### src/rtl/hazard_scoreboard_pkg.sv
// Shared types and constants for the in-order pipeline hazard scoreboard.
package hazard_scoreboard_pkg;

  // Entry rd storage is sized for the widest supported register address.
  localparam int MAX_REG_ADDR_W = 8;
  localparam int CNT_W_DEF      = 32;
  localparam int FWD_RF         = 0;

  typedef struct packed {
    logic                      valid;
    logic [MAX_REG_ADDR_W-1:0] rd;
    logic                      we;
    logic                      is_load;
  } entry_t;

  function automatic int fwd_sel_w(input int depth);
    return $clog2(depth + 1);
  endfunction

endpackage

### src/rtl/hazard_scoreboard_match.sv
// Per-source youngest-match priority encoder over the in-flight entries.
module hazard_match
  import hazard_scoreboard_pkg::*;
#(
  parameter int REG_ADDR_W = 5,
  parameter int DEPTH      = 3,
  parameter int LOAD_LAT   = 1,
  parameter int SEL_W      = 2
) (
  input  logic [DEPTH-1:0]                entry_valid,
  input  logic [DEPTH-1:0]                entry_we,
  input  logic [DEPTH-1:0]                entry_load,
  input  logic [DEPTH*MAX_REG_ADDR_W-1:0] entry_rd,
  input  logic [REG_ADDR_W-1:0]           rs,
  input  logic                            rs_used,
  output logic [SEL_W-1:0]                fwd_sel,
  output logic                            load_hazard
);

  logic [MAX_REG_ADDR_W-1:0] rs_ext_s;
  logic                      rs_live_s;

  // Walk oldest to youngest so the youngest matching entry has the final say.
  always_comb begin
    rs_ext_s    = MAX_REG_ADDR_W'(rs);
    rs_live_s   = rs_used && (rs != '0);
    fwd_sel     = SEL_W'(FWD_RF);
    load_hazard = 1'b0;
    for (int i = DEPTH - 1; i >= 0; i--) begin
      if (rs_live_s && entry_valid[i] && entry_we[i] &&
          (entry_rd[i*MAX_REG_ADDR_W +: MAX_REG_ADDR_W] == rs_ext_s)) begin
        fwd_sel     = SEL_W'(i + 1);
        load_hazard = entry_load[i] && (i < LOAD_LAT);
      end else begin
        fwd_sel     = fwd_sel;
        load_hazard = load_hazard;
      end
    end
  end

endmodule

### src/rtl/hazard_scoreboard.sv
// Tracks in-flight destination registers, raises load-use stalls and
// selects forwarding sources; counts stall and flush cycles.
module hazard_scoreboard
  import hazard_scoreboard_pkg::*;
#(
  parameter int REG_ADDR_W = 5,
  parameter int NUM_SRC    = 2,
  parameter int DEPTH      = 3,
  parameter int LOAD_LAT   = 1,
  parameter int CNT_W      = CNT_W_DEF,
  localparam int SEL_W     = fwd_sel_w(DEPTH)
) (
  input  logic                          clk,
  input  logic                          rst,
  input  logic                          issue_valid_i,
  input  logic [NUM_SRC*REG_ADDR_W-1:0] rs_i,
  input  logic [NUM_SRC-1:0]            rs_used_i,
  input  logic [REG_ADDR_W-1:0]         rd_i,
  input  logic                          rd_we_i,
  input  logic                          is_load_i,
  input  logic                          flush_i,
  output logic                          stall_o,
  output logic [NUM_SRC*SEL_W-1:0]      fwd_sel_o,
  output logic [CNT_W-1:0]              stall_cnt_o,
  output logic [CNT_W-1:0]              flush_cnt_o
);

  entry_t                          entry_r [DEPTH];
  logic [CNT_W-1:0]                stall_cnt_r;
  logic [CNT_W-1:0]                flush_cnt_r;
  logic [DEPTH-1:0]                valid_s;
  logic [DEPTH-1:0]                we_s;
  logic [DEPTH-1:0]                load_s;
  logic [DEPTH*MAX_REG_ADDR_W-1:0] rd_s;
  logic [NUM_SRC-1:0]              hazard_s;
  logic                            stall_s;
  logic                            issue_s;

  // Flatten the entry array into per-field vectors for the match encoders.
  always_comb begin
    valid_s = '0;
    we_s    = '0;
    load_s  = '0;
    rd_s    = '0;
    for (int i = 0; i < DEPTH; i++) begin
      valid_s[i]                                = entry_r[i].valid;
      we_s[i]                                   = entry_r[i].we;
      load_s[i]                                 = entry_r[i].is_load;
      rd_s[i*MAX_REG_ADDR_W +: MAX_REG_ADDR_W] = entry_r[i].rd;
    end
  end

  for (genvar s = 0; s < NUM_SRC; s++) begin : g_src
    hazard_match #(
      .REG_ADDR_W (REG_ADDR_W),
      .DEPTH      (DEPTH),
      .LOAD_LAT   (LOAD_LAT),
      .SEL_W      (SEL_W)
    ) u_match (
      .entry_valid (valid_s),
      .entry_we    (we_s),
      .entry_load  (load_s),
      .entry_rd    (rd_s),
      .rs          (rs_i[s*REG_ADDR_W +: REG_ADDR_W]),
      .rs_used     (rs_used_i[s]),
      .fwd_sel     (fwd_sel_o[s*SEL_W +: SEL_W]),
      .load_hazard (hazard_s[s])
    );
  end

  // A flush kills the decode instruction, so it can neither stall nor issue.
  always_comb begin
    stall_s = issue_valid_i && !flush_i && (|hazard_s);
    issue_s = issue_valid_i && !flush_i && !stall_s;
  end

  // Advance the in-flight window, insert the issued instruction or a bubble.
  always_ff @(posedge clk) begin
    if (rst) begin
      for (int i = 0; i < DEPTH; i++) begin
        entry_r[i] <= '0;
      end
    end else begin
      for (int i = DEPTH - 1; i > 0; i--) begin
        entry_r[i] <= entry_r[i-1];
      end
      if (issue_s) begin
        entry_r[0] <= '{valid:   1'b1,
                        rd:      MAX_REG_ADDR_W'(rd_i),
                        we:      rd_we_i,
                        is_load: is_load_i};
      end else begin
        entry_r[0] <= '0;
      end
    end
  end

  // Saturating stall and flush cycle counters.
  always_ff @(posedge clk) begin
    if (rst) begin
      stall_cnt_r <= '0;
      flush_cnt_r <= '0;
    end else begin
      if (stall_s && (stall_cnt_r != '1)) begin
        stall_cnt_r <= stall_cnt_r + CNT_W'(1);
      end else begin
        stall_cnt_r <= stall_cnt_r;
      end
      if (flush_i && (flush_cnt_r != '1)) begin
        flush_cnt_r <= flush_cnt_r + CNT_W'(1);
      end else begin
        flush_cnt_r <= flush_cnt_r;
      end
    end
  end

  assign stall_o     = stall_s;
  assign stall_cnt_o = stall_cnt_r;
  assign flush_cnt_o = flush_cnt_r;

endmodule

### config.mk
export PLATFORM = ihp-sg13g2
export DESIGN_NAME = hazard_scoreboard
export DESIGN_NICKNAME = d
export VERILOG_FILES = /design/src/rtl/hazard_scoreboard_pkg.sv /design/src/rtl/hazard_scoreboard_match.sv /design/src/rtl/hazard_scoreboard.sv
export SDC_FILE = /design/constraint.sdc
export NUM_CORES = 1
export LEC_CHECK = 0
export ABC_AREA = 1
export BUFFER_PORTS_ARGS = -buffer_cell sg13g2_buf_2
export CAP_MARGIN = 20
export CORE_ASPECT_RATIO = 0.5
export CORE_MARGIN = 22
export CORE_UTILIZATION = 38
export DETAILED_ROUTE_END_ITERATION = 10
export GPL_TIMING_DRIVEN = 0
export PLACE_DENSITY = 0.68
export RECOVER_POWER = 25
export SLEW_MARGIN = 20
export SYNTH_ARGS = -nofsm -noshare
export SYNTH_HDL_FRONTEND = slang
export SYNTH_HIERARCHICAL = 1
export SYNTH_SLANG_ARGS = --single-unit
### constraint.sdc
create_clock -name clk -period 3.14 [get_ports clk]
set_clock_uncertainty 0.05 [all_clocks]
set_input_delay 0.628 -clock clk [delete_from_list [all_inputs] [get_ports clk]]
set_output_delay 0.628 -clock clk [all_outputs]
set_load 0.01 [all_outputs]
# Yosys cells after proc, flatten, opt, wreduce, memory -nomap -nowiden
# Memories as Yosys holds them, arrays and structs flattened.
# Cells that the tools add are included.
classes:
  n_addsub: 2
  multipliers: 0
  div: 0
  magnitude_cmp: 0
  eq_ne: 8
  shift: 0
  mux: 21
  n_bitwise: 4
  reduce_logical: 30
ops:
  columns: ["operator", "count"]
  rows:
  - ["$add A32 B1 Y32 const B", 2]
  - ["$ne A32 B32 Y1 const B", 2]
  - ["$eq A8 B5 Y1", 6]
  - ["$mux W11", 4]
  - ["$logic_and A1 B1 Y1", 25]
  - ["$mux W2", 6]
  - ["$mux W1", 11]
  - ["$reduce_bool A5 Y1", 2]
  - ["$or A1 B1 Y1", 4]
  - ["$logic_not A1 Y1", 2]
  - ["$reduce_or A2 Y1", 1]
word_totals:
  regBits: 64
  latchBits: 0
  ramBits: 33
  rom_bits: 0
  inputBits: 23
  output_inout_bits: 69
  elab_cells: 68
  memories: 1
memory_table:
  columns: ["name", "depth", "width", "read_ports", "rd_ports_with_merged_regs", "wr", "line_no", "rtl"]
  rows:
  - ["entry_r", 3, 11, 3, 0, 3, "hazard_scoreboard.sv:28", "entry_t entry_r [DEPTH];"]

# Logic depth before layout (Yosys ltp)
# Gate-level depths: netlist (run 1).
depth:
  ltp_word: 15
  depth_mapped: 21
  depth_no_buf: 20

# Modules after synthesis
# The synthesis (run 1) kept the hierarchy.
modules_own_cells:
  columns: ["mod", "instances", "cells_each", "area_per_inst_um2", "seq_area_each_um2"]
  rows:
  - ["hazard_scoreboard", 1, 556, 8427.9, 4311.0]
  - ["hazard_match", 2, 84, 754.8, 0.0]

# Worst setup path after synthesis (run 1)
# Ideal clock, no wire load.
synth_timing:
  path_kind: "reg2reg"
  startpoint: "reg flush_cnt_r[0] (netlist: flush_cnt_o[0])"
  endpoint: "reg flush_cnt_r[21] (netlist: flush_cnt_o[21])"
  setup_ns: 0.119
  t_arrival_ns: 2.412
  t_required_ns: 2.971
  setup_slack_ns: 0.560
  path_stages_with_launch: 19
  path_cell_list: "dfrbpq_1 > nand3_1 > nor3_2 > nand4_1 > nor3_2 > nand4_1 > nor3_2 > nand4_1 > buf_4 > nor3_2 > nand4_1 > nor2_2 > nand3_1 > nor3_2 > nor2_2 > buf_8 > buf_16 > nand2_1 > nor2b_2"
synth_via:
  elab_chain_len: 2
  word_cells_on_any_way: 3
synth_rtl:
  columns: ["item", "line_no", "rtl"]
  rows:
  - ["start, declared", "hazard_scoreboard.sv:30", "logic [CNT_W-1:0] flush_cnt_r;"]
  - ["start signal, assigned", "hazard_scoreboard.sv:110", "flush_cnt_r <= flush_cnt_r + CNT_W'(1);"]
  - ["start signal, assigned", "hazard_scoreboard.sv:112", "flush_cnt_r <= flush_cnt_r;"]
  - ["branches (longest 2 deep; another with $add A32 B1 Y32)", null, null]
# Parallel ways; which one is timed is not known.
# A chain may end at the register's enable or synchronous reset.

# Worst setup path in the final report (run 1)
layout_timing:
  startpoint: "reg stall_cnt_r[1] (netlist: stall_cnt_o[1])"
  endpoint: "reg stall_cnt_r[11] (netlist: stall_cnt_o[11])"
layout_via:
  elab_chain_len: 2
  word_cells_on_any_way: 3
layout_rtl:
  columns: ["item", "line_no", "rtl"]
  rows:
  - ["start, declared", "hazard_scoreboard.sv:29", "logic [CNT_W-1:0] stall_cnt_r;"]
  - ["start signal, assigned", "hazard_scoreboard.sv:105", "stall_cnt_r <= stall_cnt_r + CNT_W'(1);"]
  - ["start signal, assigned", "hazard_scoreboard.sv:107", "stall_cnt_r <= stall_cnt_r;"]
  - ["branches (longest 2 deep; another with $add A32 B1 Y32)", null, null]
# Parallel ways; which one is timed is not known.

==> run summary, run 1 <==
Status - finished with violations
Failing checks - fanout limit
Hold Fails Final Rpt - 0
Most numerous cell on the critical path - buf_1
Share of layout cells above drive strength 1 - 20.1%
GR Util All Layers - 6.56%
Reg2reg start - stall_cnt_o[1]
TritonCTS clock tree - done
Synth Instances - 720
Syn avg cell area - 13.6 sq um
Die W - 271 microns
Post-route cell area - 12700 sq um
Worst EP arrival - 3.24 ns
Root Buffer - buf_8
CTS H-tree lvls - 4
CTS Buf Count - 17
FF+latch area - 4220 sq um
Worst path required time - 3.26 ns
Tap Count - 0
I/O Buffers - 89
Wirelength per Cell - 21.0 microns
Drt first pass iters - 5
Hold Path Class - register to register
First-pass GRT wire length - 32800 microns
Placed Cells - 933
Final cell count without fillers - 1002
Vias post-DR - 4982
Placer Congestion - 0.485
Initial Util - 39.5%
P&R area growth vs syn - 29.1%
Die area - 42800 sq um
Clock-pin transition on the worst setup and hold timing paths - 0.03 ns
Initial antenna violation count - 0
Final setup fails - 0
N_diodes - 0
Power Density - 224 nW/um^2
Worst R2R Setup Slack - 0.02 ns
CP Capture Point - stall_cnt_o[11]
Critical R2R Capture - stall_cnt_o[11]
Die Y - 158 microns
Synth Warn # - 6
Final Critical Period - 3.12 ns
Site Rows - 29
Residual DRC count - 0
Worst-Skew Late Latency - 0.29 ns
Worst vdd ir - 4770 uV
Drt total wl - 21100 microns
Fin. max-slew vios - 0
Fill count - 1470
Setup crit end kind - register
Starting DRC count in detailed routing - 285
P_leak - 823 nW
Crit start category - register
Worst Reg-to-Reg Cells - 37
Post-DP Area - 11500 sq um
Mapped cell area - 9820 sq um
Largest net degree at the start of global routing - 17
Number of global-route vias before repair - 5040
Final HPWL DP - 16300 microns
Clk sinks - 86
Max-fanout violation count - 1
Relative slew slack - 89.4%
Maximum clock rate - 0.321 GHz
Crit-path max FO - 4
Maxcap violations - 0
Footprint of the multi-input gates - 4740 sq um
Total grt overflow - 0
CORE AREA - 24900 sq um
Setup CP Type - register to register
Post-DRT Antenna Nets - 0
Critical Path Start - stall_cnt_o[1]
Bufs on Longest Clock Path - 2
Fin crit share - 99.3%
Slew at the pin closest to its max-slew limit - 0.266 ns
IO Count - 92
NumNets Final - 1017
Vias per cell - 4.97
Slowest cell on crit path - dfrbpq_2
CP max stage delay - 0.21 ns
repair_timing:
item | 4_1_cts | 5_1_grt
setup buffers | 4 | 38
endpoints found under the setup margin | 39 | 59
gates resized for setup | 4 | 19
pin swaps | 5 | 12
hold buffers | 0 | 0
placed cells by master, fill, tap and decap left out, drive strengths merged:
cell type / instances
xor2: 8
nand2: 154
nand4: 8
o21ai: 12
dfrbpq: 86
nand3b: 3
xnor2: 28
inv: 103
nor2: 109
nor3: 32
nand2b: 9
tiehi: 86
tielo: 18
buf: 198
nor2b: 52
nor4: 2
a21oi: 37
nand3: 57
power by group:
group	total (mW)	internal (mW)	switching (mW)
Combinational	0.174	0.0747	0.0993
Clock	1.14	0.771	0.365
Sequential	1.53	1.51	0.0149
critical path, delay by kind of cell, from the launching register on:
family,cells,cell delay (ns)
buf+inv,25,1.78
simple gates,12,0.94
flops,1,0.21
through the flow:
step	util, %	hold WS, ns	setup TNS (ns)	setup WS (ns)	total power, mW
after floorplan	-	0.217	0	0.560	1.66
after global placement	45.7	0.226	0	0.148	1.71
after detailed placement	46.3	0.228	-5.79	-0.259	1.72
after CTS	49.8	0.236	0	0.00991	2.86
after global routing	51.0	0.241	-1.12	-0.132	2.93
final	51.0	0.233	0	0.0235	2.84
sequential cells by signal, indices dropped and copies added (netlist names):
register,cells
entry_r,22
stall_cnt_o,32
flush_cnt_o,32
how the worst min path moves through the flow:
stage / startpoint / endpoint / depth (start not counted)
2_1_floorplan: entry_r[0][1] / entry_r[0][12] / 1
3_3_place_gp: entry_r[0][21] / entry_r[0][32] / 1
3_5_place_dp: entry_r[0][1] / entry_r[0][12] / 1
4_1_cts: entry_r[0][21] / entry_r[0][32] / 1
5_1_grt: entry_r[0][21] / entry_r[0][32] / 1
6_report: entry_r[0][21] / entry_r[0][32] / 1
layout make-up:
type | count | area share, %
Buffer | 28 | 2.86
Clock buffer | 17 | 5.91
Clock inverter | 10 | 0.429
Inverter | 93 | 4.35
Multi-Input combinational cell | 511 | 37.4
Sequential cell | 86 | 33.2
Tie cell | 104 | 5.95
Timing Repair Buffer | 153 | 9.89
routing by layer:
layer / track usage, % / wire (microns) / up-vias
Metal1: - / - / 2754
Metal2: 17.7 / 12100 / 2095
Metal3: 9.54 / 8030 / 128
Metal4: 0 / 927 / 5
Metal5: 0 / 14 / -
No activity file was read; power rests on OpenSTA's default activity.
==> inputs of run 2 (changes only) <==
SETUP_SLACK_MARGIN = 0.4   (was default)
==> run 2 against run 1 <==
Net effect:
- the flow finishes with violations (fanout limit, setup timing)
- sequential share of layout area decreased by 4.9 points
- maximum frequency decreased by 16%
- non-clock buffer count increased by 196
- sequential power about the same
- via count increased by 32%
- first-iteration DRC count increased by 140%
- total power increased by 1.4%
- largest cell class unchanged
- highest routed layer unchanged
==> run summary, run 2 (synthesis gave the netlist of run 1 again) <==
Largest net degree at the start of global routing - 17 (unchanged)
Wirelength per Cell - 25.5 microns (was 21.0 microns)
Site Rows - 29 (unchanged)
Placer Congestion - 0.485 (unchanged)
Post-DRT Antenna Nets - 0 (unchanged)
Overall Power - 2.88 mW (was 2.84 mW)
Worst EP arrival - 3.82 ns (was 3.24 ns)
Relative slew slack - 88.7% (was 89.4%)
Clk sinks - 86 (unchanged)
Initial Util - 39.5% (unchanged)
Vias post-DR - 6590 (was 4982)
Drt first pass iters - 5 (unchanged)
Final Critical Period - 3.71 ns (was 3.12 ns)
Setup crit end kind - register (unchanged)
Worst-Skew Late Latency - 0.30 ns (was 0.29 ns)
Worst vdd ir - 5480 uV (was 4770 uV)
Drt total wl - 30600 microns (was 21100 microns)
Most common cell after layout, fill and taps aside - buf_1 (was nand2_1)
CTS Hold Bufs - 0 (unchanged)
Fill count - 1232 (was 1470)
DR WL Metal4 - 5020 microns (was 927 microns)
N_diodes - 0 (unchanged)
P_leak - 742 nW (was 823 nW)
Most numerous cell on the critical path - buf_1 (unchanged)
CP max stage delay - 0.20 ns (was 0.21 ns)
Die W - 271 microns (unchanged)
P&R area growth vs syn - 51.9% (was 29.1%)
WL Metal3 - 10300 microns (was 8030 microns)
Power Density - 193 nW/um^2 (was 224 nW/um^2)
Initial antenna violation count - 0 (unchanged)
Fin crit share - 118% (was 99.3%)
Clock-pin transition on the worst setup and hold timing paths - 0.03 ns (about the same)
Sequential share of power - 53.1% (was 53.8%)
Setup WS pre-CTS - -0.259 ns (unchanged)
Crit start category - register (unchanged)
Metal2 WL - 15300 microns (was 12100 microns)
Clk pwr share - 40.3% (was 40.0%)
GR Util All Layers - 8.39% (was 6.56%)
Vias per cell - 5.50 (was 4.97)
Fin Hold WS - 0.233 ns (about the same)
TritonCTS clock tree - done (unchanged)
Hold Fails Final Rpt - 0 (unchanged)
Final HPWL DP - 16300 microns (unchanged)
Failing checks - fanout limit, setup timing (was fanout limit)
Root Buffer - buf_8 (unchanged)
Combinational share of power - 6.6% (was 6.1%)
Tap Count - 0 (unchanged)
Residual DRC count - 0 (unchanged)
Die area - 42800 sq um (unchanged)
Slowest cell on crit path - dfrbpq_2 (unchanged)
Final cell count without fillers - 1198 (was 1002)
Highest-count cells in the layout ignoring fill and taps - buf_1, nand2_1, buf_2 (was nand2_1, buf_1, inv_1, tiehi, dfrbpq_1)
IO Count - 92 (unchanged)
Die Y - 158 microns (unchanged)
Maximum clock rate - 0.269 GHz (was 0.321 GHz)
Placed Cells - 933 (unchanged)
Status - finished with violations (unchanged)
Internal - 2.36 mW (about the same)
CTS Buf Count - 17 (unchanged)
CTS H-tree lvls - 4 (unchanged)
Fin. max-slew vios - 0 (unchanged)
Setup CP Type - register to register (unchanged)
Sw Share - 17.8% (was 16.9%)
Final worst slack - -0.575 ns (was 0.0235 ns)
Crit-path max FO - 3 (was 4)
Max-fanout violation count - 1 (unchanged)
Unrepaired setup endpoints after global routing - true
Maxcap violations - 0 (unchanged)
CORE AREA - 24900 sq um (unchanged)
Share of layout cells above drive strength 1 - 25.0% (was 20.1%)
First-pass GRT wire length - 41400 microns (was 32800 microns)
Switch Pwr - 0.513 mW (was 0.479 mW)
NumNets Final - 1213 (was 1017)
Bufs on Longest Clock Path - 2 (unchanged)
Worst path required time - 3.25 ns (was 3.26 ns)
Final setup fails - 25 (was 0)
Total negative setup slack - -5.15 ns (was 0 ns)
Hold Path Class - register to register (unchanged)
Starting DRC count in detailed routing - 671 (was 285)
Total grt overflow - 0 (unchanged)
Slew at the pin closest to its max-slew limit - 0.283 ns (was 0.266 ns)
I/O Buffers - 89 (unchanged)
Number of global-route vias before repair - 6131 (was 5040)
## run 2: per-layer routing
| layer | vias up | global-route usage (%) | share of wire (%) |
|---|---|---|---|
| Metal1 | 3151 | - | - |
| Metal2 | 2907 | 22.3 | 50 |
| Metal3 | 520 | 10.7 | 34 |
| Metal4 | 12 | 2.33 | 16 |
| Metal5 | - | 0.0241 | 0.13 |
## run 2: worst paths after layout
check	from	endpoint	slack [ns]	cells after the start
setup reg to reg	stall_cnt_o[1]	stall_cnt_o[19]	-0.57	41
setup / recovery	stall_cnt_o[1]	stall_cnt_o[19]	-0.57	41
hold reg to reg	entry_r[0][21]	entry_r[0][32]	0.23	1
hold / removal	entry_r[0][21]	entry_r[0][32]	0.23	1
## run 2: cell type report
cell class / instances / area [sq um] / share of cell area [%]
clock inverters: 10 / 54.4 / 0.365
tie cells: 104 / 755 / 5.06
multi-input cells: 511 / 4920 / 33.0
clock buffers: 17 / 749 / 5.02
repair buffers: 349 / 3200 / 21.4
plain buffers: 28 / 470 / 3.15
flip-flops and latches: 86 / 4220 / 28.3
inverters: 93 / 552 / 3.70
## run 2: stage by stage
stage / area [sq um] / utilization [%]
global route: 14900 / 59.9
CTS: 13900 / 55.7
global placement: 11400 / 45.7
floorplan: 10600 / -
finish: 14900 / 59.9
detailed placement: 11500 / 46.3
## run 2: power groups by stage
stage | clock network (mW) | registers (mW) | logic, mW
finish | 1.16 | 1.53 | 0.190
global route | 1.22 | 1.53 | 0.211
CTS | 1.16 | 1.53 | 0.179
detailed placement | 0 | 1.54 | 0.175
global placement | 0 | 1.54 | 0.167
floorplan | 0 | 1.54 | 0.114
## run 2: worst max-delay path, delay by kind of cell (launching register included)
kind / cells / cell delay, ns
buf+inv: 29 / 2.17
simple gates: 12 / 1.16
flops: 1 / 0.20
## run 2: timing repair
item,in CTS,in global routing
pin swaps,30,50
gates resized for setup,40,117
setup buffers,188,50
setup endpoints to repair,64,64
==> inputs of run 3 (changes only) <==
PLACE_DENSITY = default   (was 0.68)
PLACE_DENSITY_LB_ADDON = 0.08   (was default)
==> run 3 against run 2 <==
Net effect:
- sequential power barely moved
- total power up 0.15%
- the run still ends with fanout limit, setup timing unresolved
- register-to-register slack better by 0.45 ns
- critical endpoint is now stall_cnt_o[4]
- via count down 3.8%
- non-clock buffer count up 54
- die area unchanged
- critical path depth did not move
- cell area up 3.5%
- combinational power increased by 7%
- clock power is essentially flat
- largest cell class unchanged
- worst setup slack better by 0.45 ns
==> run summary, run 3 (synthesis gave the netlist of run 1 again) <==
Maximum clock rate - 0.306 GHz (was 0.269 GHz)
Initial antenna violation count - 0 (unchanged)
Max-fanout violation count - 1 (unchanged)
Footprint of the multi-input gates - 4930 sq um (was 4920 sq um)
Final Core Density - 62.0% (was 59.9%)
Fill count - 1314 (was 1232)
Clk sinks - 86 (unchanged)
Bufs on Longest Clock Path - 2 (unchanged)
Drt total wl - 27000 microns (was 30600 microns)
Sequential share of power - 53.0% (was 53.1%)
Residual DRC count - 0 (unchanged)
First-pass GRT wire length - 39400 microns (was 41400 microns)
Setup crit end kind - register (unchanged)
Final HPWL DP - 16000 microns (was 16300 microns)
Most common cell after layout, fill and taps aside - buf_1 (unchanged)
GR Util All Layers - 8.03% (was 8.39%)
Hold Fails Final Rpt - 0 (unchanged)
Sw Share - 17.5% (was 17.8%)
CTS Buf Count - 17 (unchanged)
Number of global-route vias before repair - 5904 (was 6131)
Vias per cell - 5.06 (was 5.50)
Cell depth of the worst hold path - 1 (unchanged)
CP max stage delay - 0.19 ns (was 0.20 ns)
Vias post-DR - 6337 (was 6590)
Switch Pwr - 0.504 mW (was 0.513 mW)
Tap Count - 0 (unchanged)
Fin. max-slew vios - 0 (unchanged)
Slowest cell on crit path - dfrbpq_2 (unchanged)
Crit start category - register (unchanged)
Worst EP arrival - 3.37 ns (was 3.82 ns)
Share of layout cells above drive strength 1 - 24.9% (was 25.0%)
Setup WS pre-CTS - -0.280 ns (was -0.259 ns)
Final Critical Period - 3.27 ns (was 3.71 ns)
Wirelength per Cell - 21.6 microns (was 25.5 microns)
Placed Cells - 933 (unchanged)
I/O Buffers - 89 (unchanged)
Post-DRT Antenna Nets - 0 (unchanged)
Placer Congestion - 0.486 (was 0.485)
Root Buffer - buf_8 (unchanged)
Internal - 2.38 mW (was 2.36 mW)
Failing checks - fanout limit, setup timing (unchanged)
Final worst slack - -0.126 ns (was -0.575 ns)
Status - finished with violations (unchanged)
FF+latch area - 4220 sq um (about the same)
Worst vdd ir - 6100 uV (was 5480 uV)
Worst-Skew Late Latency - 0.30 ns (about the same)
Die area - 42800 sq um (unchanged)
Power Density - 187 nW/um^2 (was 193 nW/um^2)
Post-route cell area - 15400 sq um (was 14900 sq um)
Clk pwr share - 39.9% (was 40.3%)
Final cell count without fillers - 1252 (was 1198)
Combinational share of power - 7.1% (was 6.6%)
Site Rows - 29 (unchanged)
Fin crit share - 104% (was 118%)
Unrepaired setup endpoints after global routing - true (unchanged)
TritonCTS clock tree - done (unchanged)
Worst Reg-to-Reg Cells - 41 (unchanged)
Highest-count cells in the layout ignoring fill and taps - buf_1, nand2_1, buf_2 (unchanged)
Most numerous cell on the critical path - buf_1 (unchanged)
Largest net degree at the start of global routing - 17 (unchanged)
Slew at the pin closest to its max-slew limit - 0.266 ns (was 0.283 ns)
Setup CP Type - register to register (unchanged)
Die Y - 158 microns (unchanged)
IO Count - 92 (unchanged)
Maxcap violations - 0 (unchanged)
Hold Path Class - register to register (unchanged)
NumNets Final - 1267 (was 1213)
CORE AREA - 24900 sq um (unchanged)
Drt first pass iters - 5 (unchanged)
Die W - 271 microns (unchanged)
Total negative setup slack - -0.534 ns (was -5.15 ns)
Final setup fails - 6 (was 25)
P_leak - 697 nW (was 742 nW)
Initial Util - 39.5% (unchanged)
Crit-path max FO - 2 (was 3)
Clock-pin transition on the worst setup and hold timing paths - 0.03 ns (about the same)
Relative slew slack - 89.4% (was 88.7%)
Starting DRC count in detailed routing - 413 (was 671)
Total grt overflow - 0 (unchanged)
Worst path required time - 3.24 ns (was 3.25 ns)
P&R area growth vs syn - 57.2% (was 51.9%)
CTS H-tree lvls - 4 (unchanged)
N_diodes - 0 (unchanged)
Post-DP Area - 11500 sq um (unchanged)
run 3: changes by cell type in the layout (fill, tap and decap cells not counted), moves of 5 or more:
cell / previous run / this run
buf_1: 232 / 281
nand2_1: 131 / 118
nand2_2: 23 / 36
nor3_1: 7 / 12
nor3_2: 25 / 20
run 3: routing by layer:
layer | vias up | share of wire (%) | wire length (microns) | track usage, %
Metal3 | 333 | 34 | 9130 | 10.1
Metal4 | 2 | 9.5 | 2570 | 1.71
Metal5 | - | 0.026 | 7 | 0
Metal2 | 2731 | 57 | 15300 | 22.1
Metal1 | 3271 | - | - | -
run 3: final cells by class:
type / instances / share of cell area (%)
Multi-Input combinational cell: 511 / 32.0
Sequential cell: 86 / 27.4
Timing Repair Buffer: 403 / 24.4
Tie cell: 104 / 4.89
Clock buffer: 17 / 4.85
Inverter: 93 / 3.57
Buffer: 28 / 2.66
Clock inverter: 10 / 0.353
run 3: worst max-delay path: cells and delay by family (launching register included):
kind            cells  cell delay, ns
simple gates        5            0.38
compound gates      1            0.08
flops               1            0.19
buf+inv            35            2.42
run 3: power groups by stage:
stage / Clock, mW / Sequential [mW] / Combinational (mW)
2_1_floorplan: 0 / 1.54 / 0.114
3_3_place_gp: 0 / 1.54 / 0.169
3_5_place_dp: 0 / 1.54 / 0.175
4_1_cts: 1.17 / 1.53 / 0.181
5_1_grt: 1.21 / 1.53 / 0.226
6_report: 1.15 / 1.53 / 0.204
run 3: final timing paths:
path	from	endpoint	slack (ns)
worst max-delay path	stall_cnt_o[0]	stall_cnt_o[4]	-0.13
worst min-delay path	entry_r[0][10]	entry_r[0][21]	0.24
worst max register to register	stall_cnt_o[0]	stall_cnt_o[4]	-0.13
worst min register to register	entry_r[0][10]	entry_r[0][21]	0.24
run 3: stage by stage:
step | total power [mW] | hold slack (ns)
after floorplan | 1.66 | 0.217
after global placement | 1.71 | 0.230
after detailed placement | 1.72 | 0.231
after CTS | 2.87 | 0.234
after global routing | 2.97 | 0.240
final | 2.88 | 0.238
run 3: timing repair:
item | 4_1_cts | 5_1_grt
endpoints found under the setup margin | 64 | 64
hold buffers | 0 | 0
pin swaps | 21 | 59
setup buffers | 261 | 31
resized for setup | 36 | 141
hold endpoints to repair | 0 | 0
